## src/rtl/lock_pkg.sv

```systemverilog
// Shared types, LED patterns and width helpers for the combination lock.
package lock_pkg;

  // Controller states
  typedef enum logic [2:0] {
    ST_LOCKED   = 3'd0,
    ST_ENTRY    = 3'd1,
    ST_CHECK    = 3'd2,
    ST_UNLOCKED = 3'd3,
    ST_ERROR    = 3'd4,
    ST_LOCKOUT  = 3'd5
  } state_t;

  // Active-low LED patterns, ordered {red, green, blue}
  localparam logic [2:0] LED_LOCKED   = 3'b011;
  localparam logic [2:0] LED_ENTRY    = 3'b110;
  localparam logic [2:0] LED_UNLOCKED = 3'b101;
  localparam logic [2:0] LED_LOCKOUT  = 3'b010;
  localparam logic [2:0] LED_OFF      = 3'b111;

  // Bits needed for a counter that must hold values 0..max_val (at least 1)
  function automatic int cnt_w(input int max_val);
    if (max_val <= 1) begin
      return 1;
    end else begin
      return $clog2(max_val + 1);
    end
  endfunction

  // LED pattern shown while in a given state
  function automatic logic [2:0] led_of(input state_t st);
    logic [2:0] led;
    case (st)
      ST_LOCKED:   led = LED_LOCKED;
      ST_ENTRY:    led = LED_ENTRY;
      ST_ERROR:    led = LED_ENTRY;
      ST_UNLOCKED: led = LED_UNLOCKED;
      ST_LOCKOUT:  led = LED_LOCKOUT;
      ST_CHECK:    led = LED_OFF;
      default:     led = LED_LOCKED;
    endcase
    return led;
  endfunction

endpackage

```

## src/rtl/btn_sync_edge.sv

```systemverilog
// Raw active-low button: 2-flop synchroniser plus a tick-rate press detector.
// A press is a released-to-pressed change between two consecutive tick samples.
module btn_sync_edge (
  input  logic i_clk,
  input  logic i_rst,
  input  logic i_tick,
  input  logic i_btn_n,
  output logic o_press
);

  logic r_meta;
  logic r_sync;
  logic r_samp;

  // Synchronise the raw level and keep the previous tick sample; reset to released
  always_ff @(posedge i_clk) begin
    if (i_rst) begin
      r_meta <= 1'b1;
      r_sync <= 1'b1;
      r_samp <= 1'b1;
    end else begin
      r_meta <= i_btn_n;
      r_sync <= r_meta;
      if (i_tick) begin
        r_samp <= r_sync;
      end
    end
  end

  assign o_press = i_tick & r_samp & ~r_sync;

endmodule

```

## src/rtl/lock_fsm_multi.sv

```systemverilog
// Multi-digit combination lock: tick divider, lock FSM, code register,
// tries/lockout/relock counters and buzzer timer. Outputs are registered.
module lock_fsm_multi
  import lock_pkg::*;
#(
  parameter int                         DIGITS        = 4,
  parameter int                         DIGIT_W       = 2,
  parameter logic [DIGITS*DIGIT_W-1:0]  PASSWORD      = 8'h9C,
  parameter int                         TICK_DIV      = 2_000_000,
  parameter int                         MAX_TRIES     = 3,
  parameter int                         LOCKOUT_TICKS = 200,
  parameter int                         RELOCK_TICKS  = 300,
  parameter int                         BEEP_SHORT    = 10,
  parameter int                         BEEP_LONG     = 25
) (
  input  logic                                        hw_clk,
  input  logic                                        btn_reset,
  input  logic                                        btn_toggle,
  input  logic                                        btn_next,
  input  logic                                        btn_enter,
  output logic                                        led_red,
  output logic                                        led_green,
  output logic                                        led_blue,
  output logic                                        buzzer,
  output logic [((DIGITS > 1) ? $clog2(DIGITS) : 1)-1:0] digit_idx,
  output logic [$clog2(MAX_TRIES + 1)-1:0]            tries_left,
  output logic                                        locked_out
);

  localparam int CODE_W      = DIGITS * DIGIT_W;
  localparam int IDX_W       = (DIGITS > 1) ? $clog2(DIGITS) : 1;
  localparam int TRY_W       = $clog2(MAX_TRIES + 1);
  localparam int DIV_W       = cnt_w(TICK_DIV - 1);
  localparam int LOCK_W      = cnt_w(LOCKOUT_TICKS);
  localparam int IDLE_W      = cnt_w(RELOCK_TICKS);
  localparam int BEEP_MAX    = (BEEP_LONG > BEEP_SHORT) ? BEEP_LONG : BEEP_SHORT;
  localparam int BEEP_W      = cnt_w(BEEP_MAX);
  localparam int RELOCK_LAST = (RELOCK_TICKS > 0) ? RELOCK_TICKS - 1 : 0;

  // Tick divider
  logic [DIV_W-1:0]  r_div;
  logic              w_tick;

  // Synchronised presses
  logic              w_press_toggle;
  logic              w_press_next;
  logic              w_press_enter;
  logic              w_press_any;

  // FSM and datapath registers with their next values
  state_t            r_state;
  state_t            w_state_nxt;
  logic [CODE_W-1:0] r_code;
  logic [CODE_W-1:0] w_code_nxt;
  logic [IDX_W-1:0]  r_idx;
  logic [IDX_W-1:0]  w_idx_nxt;
  logic [TRY_W-1:0]  r_tries;
  logic [TRY_W-1:0]  w_tries_nxt;
  logic [LOCK_W-1:0] r_lock_cnt;
  logic [LOCK_W-1:0] w_lock_nxt;
  logic [IDLE_W-1:0] r_idle_cnt;
  logic [IDLE_W-1:0] w_idle_nxt;
  logic [BEEP_W-1:0] r_beep_cnt;
  logic [BEEP_W-1:0] w_beep_nxt;

  // Output registers
  logic [2:0]        r_led;
  logic              r_buzzer;
  logic              r_locked_out;

  assign w_tick = (r_div == DIV_W'(TICK_DIV - 1));

  // Free-running divider producing a one-cycle tick every TICK_DIV cycles
  always_ff @(posedge hw_clk) begin
    if (btn_reset) begin
      r_div <= DIV_W'(0);
    end else if (w_tick) begin
      r_div <= DIV_W'(0);
    end else begin
      r_div <= r_div + DIV_W'(1);
    end
  end

  btn_sync_edge u_sync_toggle (
    .i_clk   (hw_clk),
    .i_rst   (btn_reset),
    .i_tick  (w_tick),
    .i_btn_n (btn_toggle),
    .o_press (w_press_toggle)
  );

  btn_sync_edge u_sync_next (
    .i_clk   (hw_clk),
    .i_rst   (btn_reset),
    .i_tick  (w_tick),
    .i_btn_n (btn_next),
    .o_press (w_press_next)
  );

  btn_sync_edge u_sync_enter (
    .i_clk   (hw_clk),
    .i_rst   (btn_reset),
    .i_tick  (w_tick),
    .i_btn_n (btn_enter),
    .o_press (w_press_enter)
  );

  assign w_press_any = w_press_toggle | w_press_next | w_press_enter;

  // Next-state and next datapath values; everything holds outside tick cycles
  always_comb begin
    w_state_nxt = r_state;
    w_code_nxt  = r_code;
    w_idx_nxt   = r_idx;
    w_tries_nxt = r_tries;
    w_lock_nxt  = r_lock_cnt;
    w_idle_nxt  = r_idle_cnt;
    w_beep_nxt  = r_beep_cnt;

    if (w_tick) begin
      // Running beep counts down; a new beep loaded below overrides it
      if (r_beep_cnt != BEEP_W'(0)) begin
        w_beep_nxt = r_beep_cnt - BEEP_W'(1);
      end else begin
        w_beep_nxt = r_beep_cnt;
      end

      case (r_state)
        ST_LOCKED: begin
          if (w_press_enter) begin
            w_state_nxt = ST_ENTRY;
            w_code_nxt  = CODE_W'(0);
            w_idx_nxt   = IDX_W'(0);
          end else begin
            w_state_nxt = ST_LOCKED;
          end
        end

        ST_ENTRY: begin
          // One action per tick: enter beats next beats toggle
          if (w_press_enter) begin
            w_state_nxt = ST_CHECK;
          end else if (w_press_next) begin
            if (r_idx == IDX_W'(DIGITS - 1)) begin
              w_idx_nxt = IDX_W'(0);
            end else begin
              w_idx_nxt = r_idx + IDX_W'(1);
            end
          end else if (w_press_toggle) begin
            for (int i = 0; i < DIGITS; i++) begin
              if (r_idx == IDX_W'(i)) begin
                w_code_nxt[i*DIGIT_W +: DIGIT_W] = r_code[i*DIGIT_W +: DIGIT_W] + DIGIT_W'(1);
              end else begin
                w_code_nxt[i*DIGIT_W +: DIGIT_W] = r_code[i*DIGIT_W +: DIGIT_W];
              end
            end
          end else begin
            w_state_nxt = ST_ENTRY;
          end
        end

        ST_CHECK: begin
          if (r_code == PASSWORD) begin
            w_state_nxt = ST_UNLOCKED;
            w_tries_nxt = TRY_W'(MAX_TRIES);
            w_idle_nxt  = IDLE_W'(0);
            w_beep_nxt  = BEEP_W'(BEEP_SHORT);
          end else if (r_tries > TRY_W'(1)) begin
            w_state_nxt = ST_ERROR;
            w_tries_nxt = r_tries - TRY_W'(1);
            w_beep_nxt  = BEEP_W'(BEEP_LONG);
          end else begin
            w_state_nxt = ST_LOCKOUT;
            w_tries_nxt = TRY_W'(0);
            w_lock_nxt  = LOCK_W'(LOCKOUT_TICKS);
            w_beep_nxt  = BEEP_W'(BEEP_LONG);
          end
        end

        ST_ERROR: begin
          if (w_press_enter) begin
            w_state_nxt = ST_LOCKED;
          end else begin
            w_state_nxt = ST_ERROR;
          end
        end

        ST_UNLOCKED: begin
          if (w_press_enter) begin
            w_state_nxt = ST_LOCKED;
            w_idle_nxt  = IDLE_W'(0);
          end else if (w_press_any) begin
            w_idle_nxt = IDLE_W'(0);
          end else if (RELOCK_TICKS != 0) begin
            // Last idle tick before the count would reach RELOCK_TICKS
            if (r_idle_cnt == IDLE_W'(RELOCK_LAST)) begin
              w_state_nxt = ST_LOCKED;
              w_idle_nxt  = IDLE_W'(0);
            end else begin
              w_idle_nxt = r_idle_cnt + IDLE_W'(1);
            end
          end else begin
            w_idle_nxt = IDLE_W'(0);
          end
        end

        ST_LOCKOUT: begin
          // Buttons are ignored; leave on the tick the count reaches zero
          if (r_lock_cnt <= LOCK_W'(1)) begin
            w_state_nxt = ST_LOCKED;
            w_lock_nxt  = LOCK_W'(0);
            w_tries_nxt = TRY_W'(MAX_TRIES);
          end else begin
            w_lock_nxt = r_lock_cnt - LOCK_W'(1);
          end
        end

        default: begin
          w_state_nxt = ST_LOCKED;
        end
      endcase
    end else begin
      w_beep_nxt = r_beep_cnt;
    end
  end

  // FSM state register
  always_ff @(posedge hw_clk) begin
    if (btn_reset) begin
      r_state <= ST_LOCKED;
    end else begin
      r_state <= w_state_nxt;
    end
  end

  // Code, digit index and counter registers
  always_ff @(posedge hw_clk) begin
    if (btn_reset) begin
      r_code     <= CODE_W'(0);
      r_idx      <= IDX_W'(0);
      r_tries    <= TRY_W'(MAX_TRIES);
      r_lock_cnt <= LOCK_W'(0);
      r_idle_cnt <= IDLE_W'(0);
      r_beep_cnt <= BEEP_W'(0);
    end else begin
      r_code     <= w_code_nxt;
      r_idx      <= w_idx_nxt;
      r_tries    <= w_tries_nxt;
      r_lock_cnt <= w_lock_nxt;
      r_idle_cnt <= w_idle_nxt;
      r_beep_cnt <= w_beep_nxt;
    end
  end

  // Output registers follow the state and beep count being entered
  always_ff @(posedge hw_clk) begin
    if (btn_reset) begin
      r_led        <= LED_LOCKED;
      r_buzzer     <= 1'b0;
      r_locked_out <= 1'b0;
    end else begin
      r_led        <= led_of(w_state_nxt);
      r_buzzer     <= (w_beep_nxt != BEEP_W'(0));
      r_locked_out <= (w_state_nxt == ST_LOCKOUT);
    end
  end

  assign led_red    = r_led[2];
  assign led_green  = r_led[1];
  assign led_blue   = r_led[0];
  assign buzzer     = r_buzzer;
  assign locked_out = r_locked_out;
  assign digit_idx  = r_idx;
  assign tries_left = r_tries;

endmodule

```

## config.mk

```make
export PLATFORM = ihp-sg13g2
export DESIGN_NAME = lock_fsm_multi
export DESIGN_NICKNAME = d
export VERILOG_FILES = /design/src/rtl/lock_pkg.sv /design/src/rtl/btn_sync_edge.sv /design/src/rtl/lock_fsm_multi.sv
export SDC_FILE = /design/constraint.sdc
export NUM_CORES = 1
export LEC_CHECK = 0
export BUFFER_PORTS_ARGS = -buffer_cell sg13g2_buf_4
export CAP_MARGIN = 20
export CORE_MARGIN = 25
export CORE_UTILIZATION = 45
export CTS_CLUSTER_SIZE = 8
export DETAILED_ROUTE_END_ITERATION = 6
export PLACE_DENSITY = 0.65
export SLEW_MARGIN = 20
export SYNTH_ARGS = -nofsm -noshare
export SYNTH_HDL_FRONTEND = slang
export SYNTH_HIERARCHICAL = 1
export SYNTH_SLANG_ARGS = --single-unit
```

## constraint.sdc

```tcl
create_clock -name hw_clk -period 5 [get_ports hw_clk]
set_clock_uncertainty 0.1 [all_clocks]
set_input_delay 1 -clock hw_clk [delete_from_list [all_inputs] [get_ports hw_clk]]
set_output_delay 1 -clock hw_clk [all_outputs]
set_load 0.05 [all_outputs]
```

* Yosys cells after proc, flatten, opt, wreduce, memory -nomap -nowiden
Index checks and enable logic that the tools add are counted.
Widths: inputs -> output; s select.
** Storage, ports and cells
- Flip-flop bits (word level) :: 72
- Input bits :: 5
- Word-level logic and storage cells :: 137
** Operators by class
- Add/sub/neg operators :: 10
- $lt $le $gt $ge :: 2
- Eq/ne operators :: 29
- Multiplexer cells :: 45
- Bitwise operators :: 11
- Reduce and logical (&&, ||, !) cells :: 17
** Operator list (count)
- $mux 8 :: 7
- $mux 9 :: 4
- $pmux 8 s2 :: 2
- $mux 3 :: 10
- $reduce_and 7->1 :: 4
- $ne 2x2->1 const B :: 13
- $mux 2 :: 11
- $add 21x1->21 const B :: 1
- $eq 21x21->1 const B :: 1
- $mux 5 :: 4
- $pmux 3 s6 :: 1
- $pmux 9 s2 :: 1
- $eq 3x2->1 const B :: 4
- $eq 3x3->1 const B :: 4
- $pmux 3 s4 :: 1
- $add 2x1->2 const B :: 5
- $reduce_bool 5->1 :: 2
- $add 9x1->9 const B :: 1
- $eq 9x9->1 const B :: 1
- $eq 8x8->1 const B :: 1
- $le 8x1->1 const B :: 1
- $pmux 2 s2 :: 2
- $sub 8x1->8 const B :: 1
- $and 1x1->1 :: 6
- other kinds (16) :: 26

* Longest topological paths before layout
Gate-level depths: netlist (run 1).
- Depth after elaboration :: 12
- Gate-level depth with buffers :: 15

* Hierarchy
The synthesis (run 1) kept the hierarchy.
** By module, submodules not included
- lock_fsm_multi :: instances 1, cells an instance 407, area an instance 6392.0 um^2, sequential area each 3086.3 um^2
- btn_sync_edge :: instances 3, cells an instance 11, area an instance 215.9 um^2, sequential area each 147.0 um^2

* Least setup slack after synthesis (run 1)
OpenSTA, ideal clock, no wires.
- Path type :: register -> register
- From :: register r_div[17]
- To :: register r_led[2]
- Setup time :: 0.122 ns
- Arrival :: 1.865 ns
- Required time :: 4.778 ns
- Setup slack :: 2.913 ns
- Stages on the path, launching flop included :: 15
- Buffers on the path :: 2
- Period minus slack after synthesis :: 2.087 ns
- Path through :: dfrbpq_1 -> nand3_1 -> nor4_2 -> nand3_1 -> buf_4 -> inv_2 -> buf_1 -> nor2b_2 -> and2_1 -> nor2b_1 -> o21ai_1 -> nand3_1 -> or4_1 -> a22oi_1 -> mux2_1
** Between the ends
- Elaborated cells on any way between the ends :: 25
** RTL lines
- start: declaration :: line lock_fsm_multi.sv:41 : logic [DIV_W-1:0] r_div;
- start signal: assignment :: line lock_fsm_multi.sv:80 : r_div <= r_div + DIV_W'(1);
- $eq 21x21->1 * :: line lock_fsm_multi.sv:71 : assign w_tick = (r_div == DIV_W'(TICK_DIV - 1));
- net w_tick :: line lock_fsm_multi.sv:42 : logic w_tick;
- $and 1x1->1 * (2 in a row) :: line btn_sync_edge.sv:30 : assign o_press = i_tick & r_samp & ~r_sync;
- net w_press_enter :: line lock_fsm_multi.sv:47 : logic w_press_enter;
- $or 1x1->1 :: line lock_fsm_multi.sv:108 : assign w_press_any = w_press_toggle | w_press_next | w_press_enter;
- $mux 3 :: line lock_fsm_multi.sv:192 : end else if (w_press_any) begin
- $mux 3 :: line lock_fsm_multi.sv:189 : if (w_press_enter) begin
- $pmux 3 s6 * :: line lock_fsm_multi.sv:128 : case (r_state)
- $mux 3 * :: line lock_fsm_multi.sv:120 : if (w_tick) begin
- $eq 3x3->1 or $eq 3x1->1 (tied branches) :: line lock_pkg.sv:33 : case (st)
- $reduce_or 2->1 (no source line)
- $pmux 3 s4 * :: line lock_pkg.sv:33
- end signal: assignment :: line lock_fsm_multi.sv:262 : r_led <= led_of(w_state_nxt);
- end: declaration :: line lock_fsm_multi.sv:67 : logic [2:0] r_led;
The timed path passes the listed nets; every way through them passes the cells marked *.
A chain may end at the register's enable or synchronous reset.

* Worst setup path after layout (run 1)
- From :: register r_div[0]
- To :: register r_code[1]
** Between the ends
- Cells in the longest elaborated chain, start to end :: 5
- Elaborated cells on any way between the ends :: 12
** Ends and longest elaborated chain
- $eq 21x21->1 * :: line lock_fsm_multi.sv:71
- $and 1x1->1 * (2 in a row) :: line btn_sync_edge.sv:30
- net w_press_enter :: line lock_fsm_multi.sv:47
- $ne 2x2->1 (no source line)
- $reduce_and 7->1 (no source line) *
- end signal: assignment :: line lock_fsm_multi.sv:246 : r_code <= w_code_nxt;
- end: declaration :: line lock_fsm_multi.sv:53 : logic [CODE_W-1:0] r_code;
Marked as above.

==> results of run 1 <==
[worst max-delay path: cells and delay by family, from the launching register on]
kind / cells / cell delay, ns
flip-flops: 1 / 0.23
AND/OR/NAND/NOR: 8 / 1.31
AO/OA/AOI/OAI: 2 / 0.26
buffers and inverters: 2 / 0.25
[routing by layer]
| metal | up-vias | share of wire | GRT usage |
|---|---|---|---|
| Metal1 | 1737 | - | - |
| Metal2 | 1412 | 0.56 | 0.130 |
| Metal3 | 33 | 0.43 | 0.0811 |
| Metal4 | 0 | 0.0089 | 0 |
| Metal5 | - | 0 | 0 |
[flip-flops by register name (all words and copies together), names as in the netlist, 2 cells and up]
signal,cells
tries_left,2
r_lock_cnt,8
r_idle_cnt,9
r_state,3
r_beep_cnt,5
r_led,3
r_div,21
digit_idx,2
r_code,8
[synthesized netlist by cell type]
cell / count
nor2b_1: 9
dfrbpq_1: 72
buf_1: 13
nand2b_1: 17
and2_1: 15
o21ai_1: 40
or2_1: 10
mux2_1: 3
or4_1: 8
inv_1: 12
and3_1: 5
buf_4: 2
buf_2: 2
nand3b_1: 15
nor2_1: 59
inv_2: 1
nand3_1: 16
or3_1: 2
xor2_1: 12
nand4_1: 12
and4_1: 4
a22oi_1: 3
a21oi_1: 42
nor4_1: 7
nor2b_2: 3
tiehi: 4
nor3_1: 12
a21o_1: 4
xnor2_1: 8
nand2_1: 24
nor4_2: 3
a21oi_2: 1
[cell type report]
cell class	instances	area, sq um	share of cell area
repair buffers	36	356	0.0435
tie cells	72	523	0.0639
clock buffers	17	392	0.0479
multi-input cells	334	3270	0.400
inverters	13	72.6	0.00887
flip-flops and latches	72	3530	0.431
clock inverters	8	43.5	0.00532
[worst paths after layout]
| path | start | endpoint | slack [ns] | cells past startpoint |
|---|---|---|---|---|
| setup / recovery | r_div[0] | r_code[1] | 2.71 | 12 |
| hold / removal | u_sync_next/r_meta | u_sync_next/r_sync | 0.18 | 1 |
| setup reg to reg | r_div[0] | r_code[1] | 2.71 | 12 |
| hold reg to reg | u_sync_next/r_meta | u_sync_next/r_sync | 0.18 | 1 |
[power by group]
part | switching [mW] | internal, mW
registers | 0.00186 | 0.771
clock network | 0.157 | 0.246
logic | 0.0128 | 0.00509
total | 0.172 | 1.02
[kinds of logic (layout without fill, tap and decap cells)]
kind of cell,Yosys count,after routing,synth area share
flops,72,72,0.501
mux,3,3,0.00773
xor+xnor,20,20,0.0412
buf+inv,30,74,0.0304
other cells,4,72,0.00412
compound gates,90,90,0.120
simple gates,221,221,0.296
[per-stage QoR]
| step | hold slack [ns] | setup slack [ns] | cells | power, mW | instance area [sq um] |
|---|---|---|---|---|---|
| 6_report | 0.184 | 2.71 | 552 | 1.19 | 8180 |
| 5_1_grt | 0.191 | 2.42 | 552 | 1.23 | 8180 |
| 4_1_cts | 0.188 | 2.71 | 552 | 1.20 | 8180 |
| 3_5_place_dp | 0.175 | 2.73 | 527 | 0.797 | 7750 |
| 3_3_place_gp | 0.173 | 2.81 | 527 | 0.797 | 7750 |
| 2_1_floorplan | 0.166 | 2.91 | 508 | 0.792 | 7530 |
==> flow_metrics.py, run 1 <==
metrics = {
    "layout": {
        "layout-drive-gt1-share": 0.0688,
        "most-common-layout-cells": "dfrbpq_1 (72), tiehi (72), nor2_1 (59)",
        "final_nets": 551,
        "fillCellCount": 861,
        "fin_util": 0.544,
        "area_delta_synth_final_pct": 16.2,
        "diodes": 0,
    },
    "critical_path": {
        "arrival_ns": 2.40,
        "required_ns": 5.11,
        "worstSetupPathType": "flip-flop to flip-flop",
        "critPathLaunchType": "flip-flop",
        "worstSetupEndpointType": "flip-flop",
        "max_stage_delay_ns": 0.32,
        "cp_cell_sequence": "nand4_1 -> nor2_1 -> nand3_1 -> inv_2 -> buf_1 -> nor2b_2 -> and2_1 -> nor2b_1 -> nand2b_1 -> nand3_1 -> o21ai_1 -> a21oi_1",
        "crit_top_cell": "nand3_1",
        "critical_path.slowest_cell": "nand3_1",
        "cp_max_fo": 8,
    },
    "pwr": {
        "max-vdd-ir-drop_uv": 1330,
        "leakagePower_nw": 458,
        "power.density_nw_per_um2": 146,
    },
    "sta": {
        "rsz0062_at_grt": "false",
        "final_max_slew_viol_count": 0,
        "setup_viol": 0,
        "drv_fanout": 1,
        "tightest_slew_ns": 0.447,
        "report.final.hold_viol_count": 0,
        "period_needed_ns": 2.29,
        "fmax_ghz": 0.437,
        "period_share": 0.457,
        "slew_headroom": 0.822,
        "tns_ns": 0,
    },
    "clock_network": {
        "clock_latency_ns": 0.33,
        "hold_buffers": 0,
        "postCtsSetupBuffers": 0,
        "clock-sinks": 72,
        "cts_buffers": 17,
        "cts_tree": "built",
        "cts_max_level": 4,
        "post_cts_resized": 0,
        "clockBufferDepth": 2,
        "cts-root-buf": "buf_4",
        "cts.clk_slew.worst_paths_ns": 0.03,
    },
    "floorplan": {
        "nWellTaps": 0,
        "die_area_sq_um": 30700,
        "coreArea_sq_um": 15000,
        "die_w_microns": 175,
        "die_h_microns": 175,
        "start_util": 0.468,
        "num_rows": 32,
        "ios": 14,
    },
    "drt": {
        "drtIter0Drc": 189,
        "drt-metal2-wl_microns": 6300,
        "post_drt_wl_per_cell_microns": 20.3,
        "metal4_length_microns": 99,
        "route.metal3.wl_microns": 4780,
        "post-route-drc-count": 0,
        "wirelength_microns": 11200,
        "ant_nets": 0,
        "drt_pre_antenna_iters": 4,
        "dr_total_vias": 3182,
        "avgViaCountPerCell": 5.76,
    },
    "global_routing": {
        "grt_max_degree": 17,
        "grt_overflow": 0,
        "grt_pass1_wl_microns": 18700,
        "track_usage": 0.0515,
        "antenna_found_initial": 0,
        "grt_pass1_vias": 3191,
    },
    "placement": {
        "dp.final_hpwl_microns": 8300,
        "io_buffers": 13,
        "place.gp.congestion": 0.469,
    },
    "synth": {
        "syn_inst": 440,
        "synth_area_leaders": "dfrbpq_1 (50%), nor2_1 (6.1%), a21oi_1 (5.4%)",
        "synth.avg_cell_area_sq_um": 16.0,
        "synth.top_cell.area_share": 0.501,
        "yosys_warnings": 6,
        "synth.cell_area_sq_um": 7040,
        "synthDistinctLibCells": 32,
        "ys_seq_area_frac": 0.501,
        "synth_top_area_cell": "dfrbpq_1",
        "yosys_register_bits": 72,
    },
    "status": {
        "outcome": "complete, but fails checks",
        "violations": "fanout limit",
    },
    "flow_run": {
        "maxCapViolations": 0,
    },
    "worst_hold_path": {
        "min_path_type": "flip-flop to flip-flop",
    },
}
(Power assumes the default switching activity.)
==> run 2, diff against run 1 <==
clock period = 2.3 ns   (was 5 ns; I/O delays follow)
==> flow_metrics.py, run 2 (same netlist as run 1, synthesis figures left out) <==
metrics = {
    "worst_hold_path": {
        "min_path_type": "input port to flip-flop",
    },
    "clock_network": {
        "post_cts_resized": 0,
        "clock-sinks": 72,
        "cts_buffers": 17,
        "cts_tree": "built",
        "cts_max_level": 4,
        "hold_buffers": 0,
        "cts.clk_slew.worst_paths_ns": 0.03,
        "clock_latency_ns": 0.34,
        "cts-root-buf": "buf_4",
        "postCtsSetupBuffers": 0,
        "clockBufferDepth": 2,
    },
    "floorplan": {
        "num_rows": 32,
        "coreArea_sq_um": 15000,
        "die_w_microns": 175,
        "die_h_microns": 175,
        "nWellTaps": 0,
        "start_util": 0.468,
        "ios": 14,
        "die_area_sq_um": 30700,
    },
    "critical_path": {
        "critPathLaunchType": "flip-flop",
        "arrival_ns": 2.19,
        "worstSetupEndpointType": "flip-flop",
        "required_ns": 2.42,
        "cp_max_fo": 7,
        "worstSetupPathType": "flip-flop to flip-flop",
    },
    "drt": {
        "drtIter0Drc": 177,
        "post-route-drc-count": 0,
        "drt_pre_antenna_iters": 4,
        "avgViaCountPerCell": 5.76,
        "ant_nets": 0,
        "post_drt_wl_per_cell_microns": 20.2,
        "dr_total_vias": 3196,
        "wirelength_microns": 11200,
    },
    "global_routing": {
        "grt_overflow": 0,
        "track_usage": 0.0520,
        "grt_pass1_wl_microns": 18900,
        "grt_max_degree": 17,
        "grt_pass1_vias": 3238,
        "antenna_found_initial": 0,
    },
    "sta": {
        "report.final.hold_viol_count": 0,
        "period_share": 0.902,
        "tns_ns": 0,
        "slew_headroom": 0.810,
        "fmax_ghz": 0.482,
        "setup_viol": 0,
        "rsz0062_at_grt": "false",
        "period_needed_ns": 2.07,
        "fin_ws_ns": 0.226,
        "tightest_slew_ns": 0.476,
        "drv_fanout": 1,
        "final_max_slew_viol_count": 0,
    },
    "placement": {
        "pre_cts_slack_ns": 0.146,
        "dp.final_hpwl_microns": 8320,
        "place.gp.congestion": 0.468,
        "io_buffers": 13,
        "place_area_sq_um": 7750,
    },
    "layout": {
        "layout-drive-gt1-share": 0.0703,
        "final_nets": 554,
        "largest_reg_flops": 21,
        "area_delta_synth_final_pct": 16.6,
        "postLayoutCellArea_sq_um": 8210,
        "regMostFlops": "r_div",
        "diodes": 0,
        "most-common-layout-cells": "dfrbpq_1 (72), tiehi (72), nor2_1 (59)",
        "fillCellCount": 860,
        "reg_top3": "r_div: 21 flops, r_idle_cnt: 9 flops",
    },
    "status": {
        "violations": "fanout limit",
        "outcome": "complete, but fails checks",
    },
    "pwr": {
        "leakagePower_nw": 457,
        "max-vdd-ir-drop_uv": 2710,
        "power_mw": 2.60,
        "power.density_nw_per_um2": 317,
    },
    "flow_run": {
        "maxCapViolations": 0,
    },
}
-- run 2: cell types whose count changed in the layout (fill, tap and decap cells not counted), sizes merged --
cell	previous run	this run
buf	53	56
-- run 2: worst paths after layout --
| check | from | endpoint | slack, ns | cells after the start |
|---|---|---|---|---|
| worst max-delay path | r_div[5] | r_led[2] | 0.23 | 13 |
| worst min-delay path | btn_reset | r_idle_cnt[4] | 0.17 | 2 |
| worst max register to register | r_div[5] | r_led[2] | 0.23 | 13 |
| worst min register to register | u_sync_toggle/r_meta | u_sync_toggle/r_sync | 0.18 | 1 |
-- run 2: final cells by class --
| cell class | count | area [sq um] | share of cell area |
|---|---|---|---|
| Sequential cell | 72 | 3530 | 0.430 |
| Clock inverter | 8 | 43.5 | 0.00530 |
| Inverter | 13 | 72.6 | 0.00884 |
| Multi-Input combinational cell | 334 | 3270 | 0.398 |
| Clock buffer | 17 | 392 | 0.0477 |
| Tie cell | 72 | 523 | 0.0636 |
| Timing Repair Buffer | 39 | 385 | 0.0468 |
-- run 2: worst max-delay path, stage by stage (launching register included) --
cell and delay [ns]:
dfrbpq_1 0.22, nand4_1 0.18, nor2_1 0.13, nand3_1 0.12, buf_4 0.11, inv_2 0.06
nor2b_2 0.12, and2_1 0.13, nor2b_1 0.08, o21ai_1 0.12, nand3_1 0.12, or4_1 0.18
a22oi_1 0.11, mux2_1 0.18
-- run 2: metrics by stage --
stage	hold WS, ns	instances	utilization
floorplan	0.166	508	-
global route	0.146	555	0.546
detailed placement	0.170	528	0.516
CTS	0.160	553	0.545
finish	0.173	555	0.546
global placement	0.168	528	0.516
-- run 2: per-layer routing --
layer | GRT usage | wire length (microns) | part of all wire
Metal2 | 0.132 | 6130 | 0.55
Metal3 | 0.0812 | 4870 | 0.43
Metal4 | 0.000868 | 208 | 0.019
Metal5 | 0 | 0 | 0
-- run 2: report_power, final --
group	switching, mW	internal, mW
clock network	0.347	0.534
logic	0.0278	0.0111
registers	0.00400	1.68
total	0.379	2.22
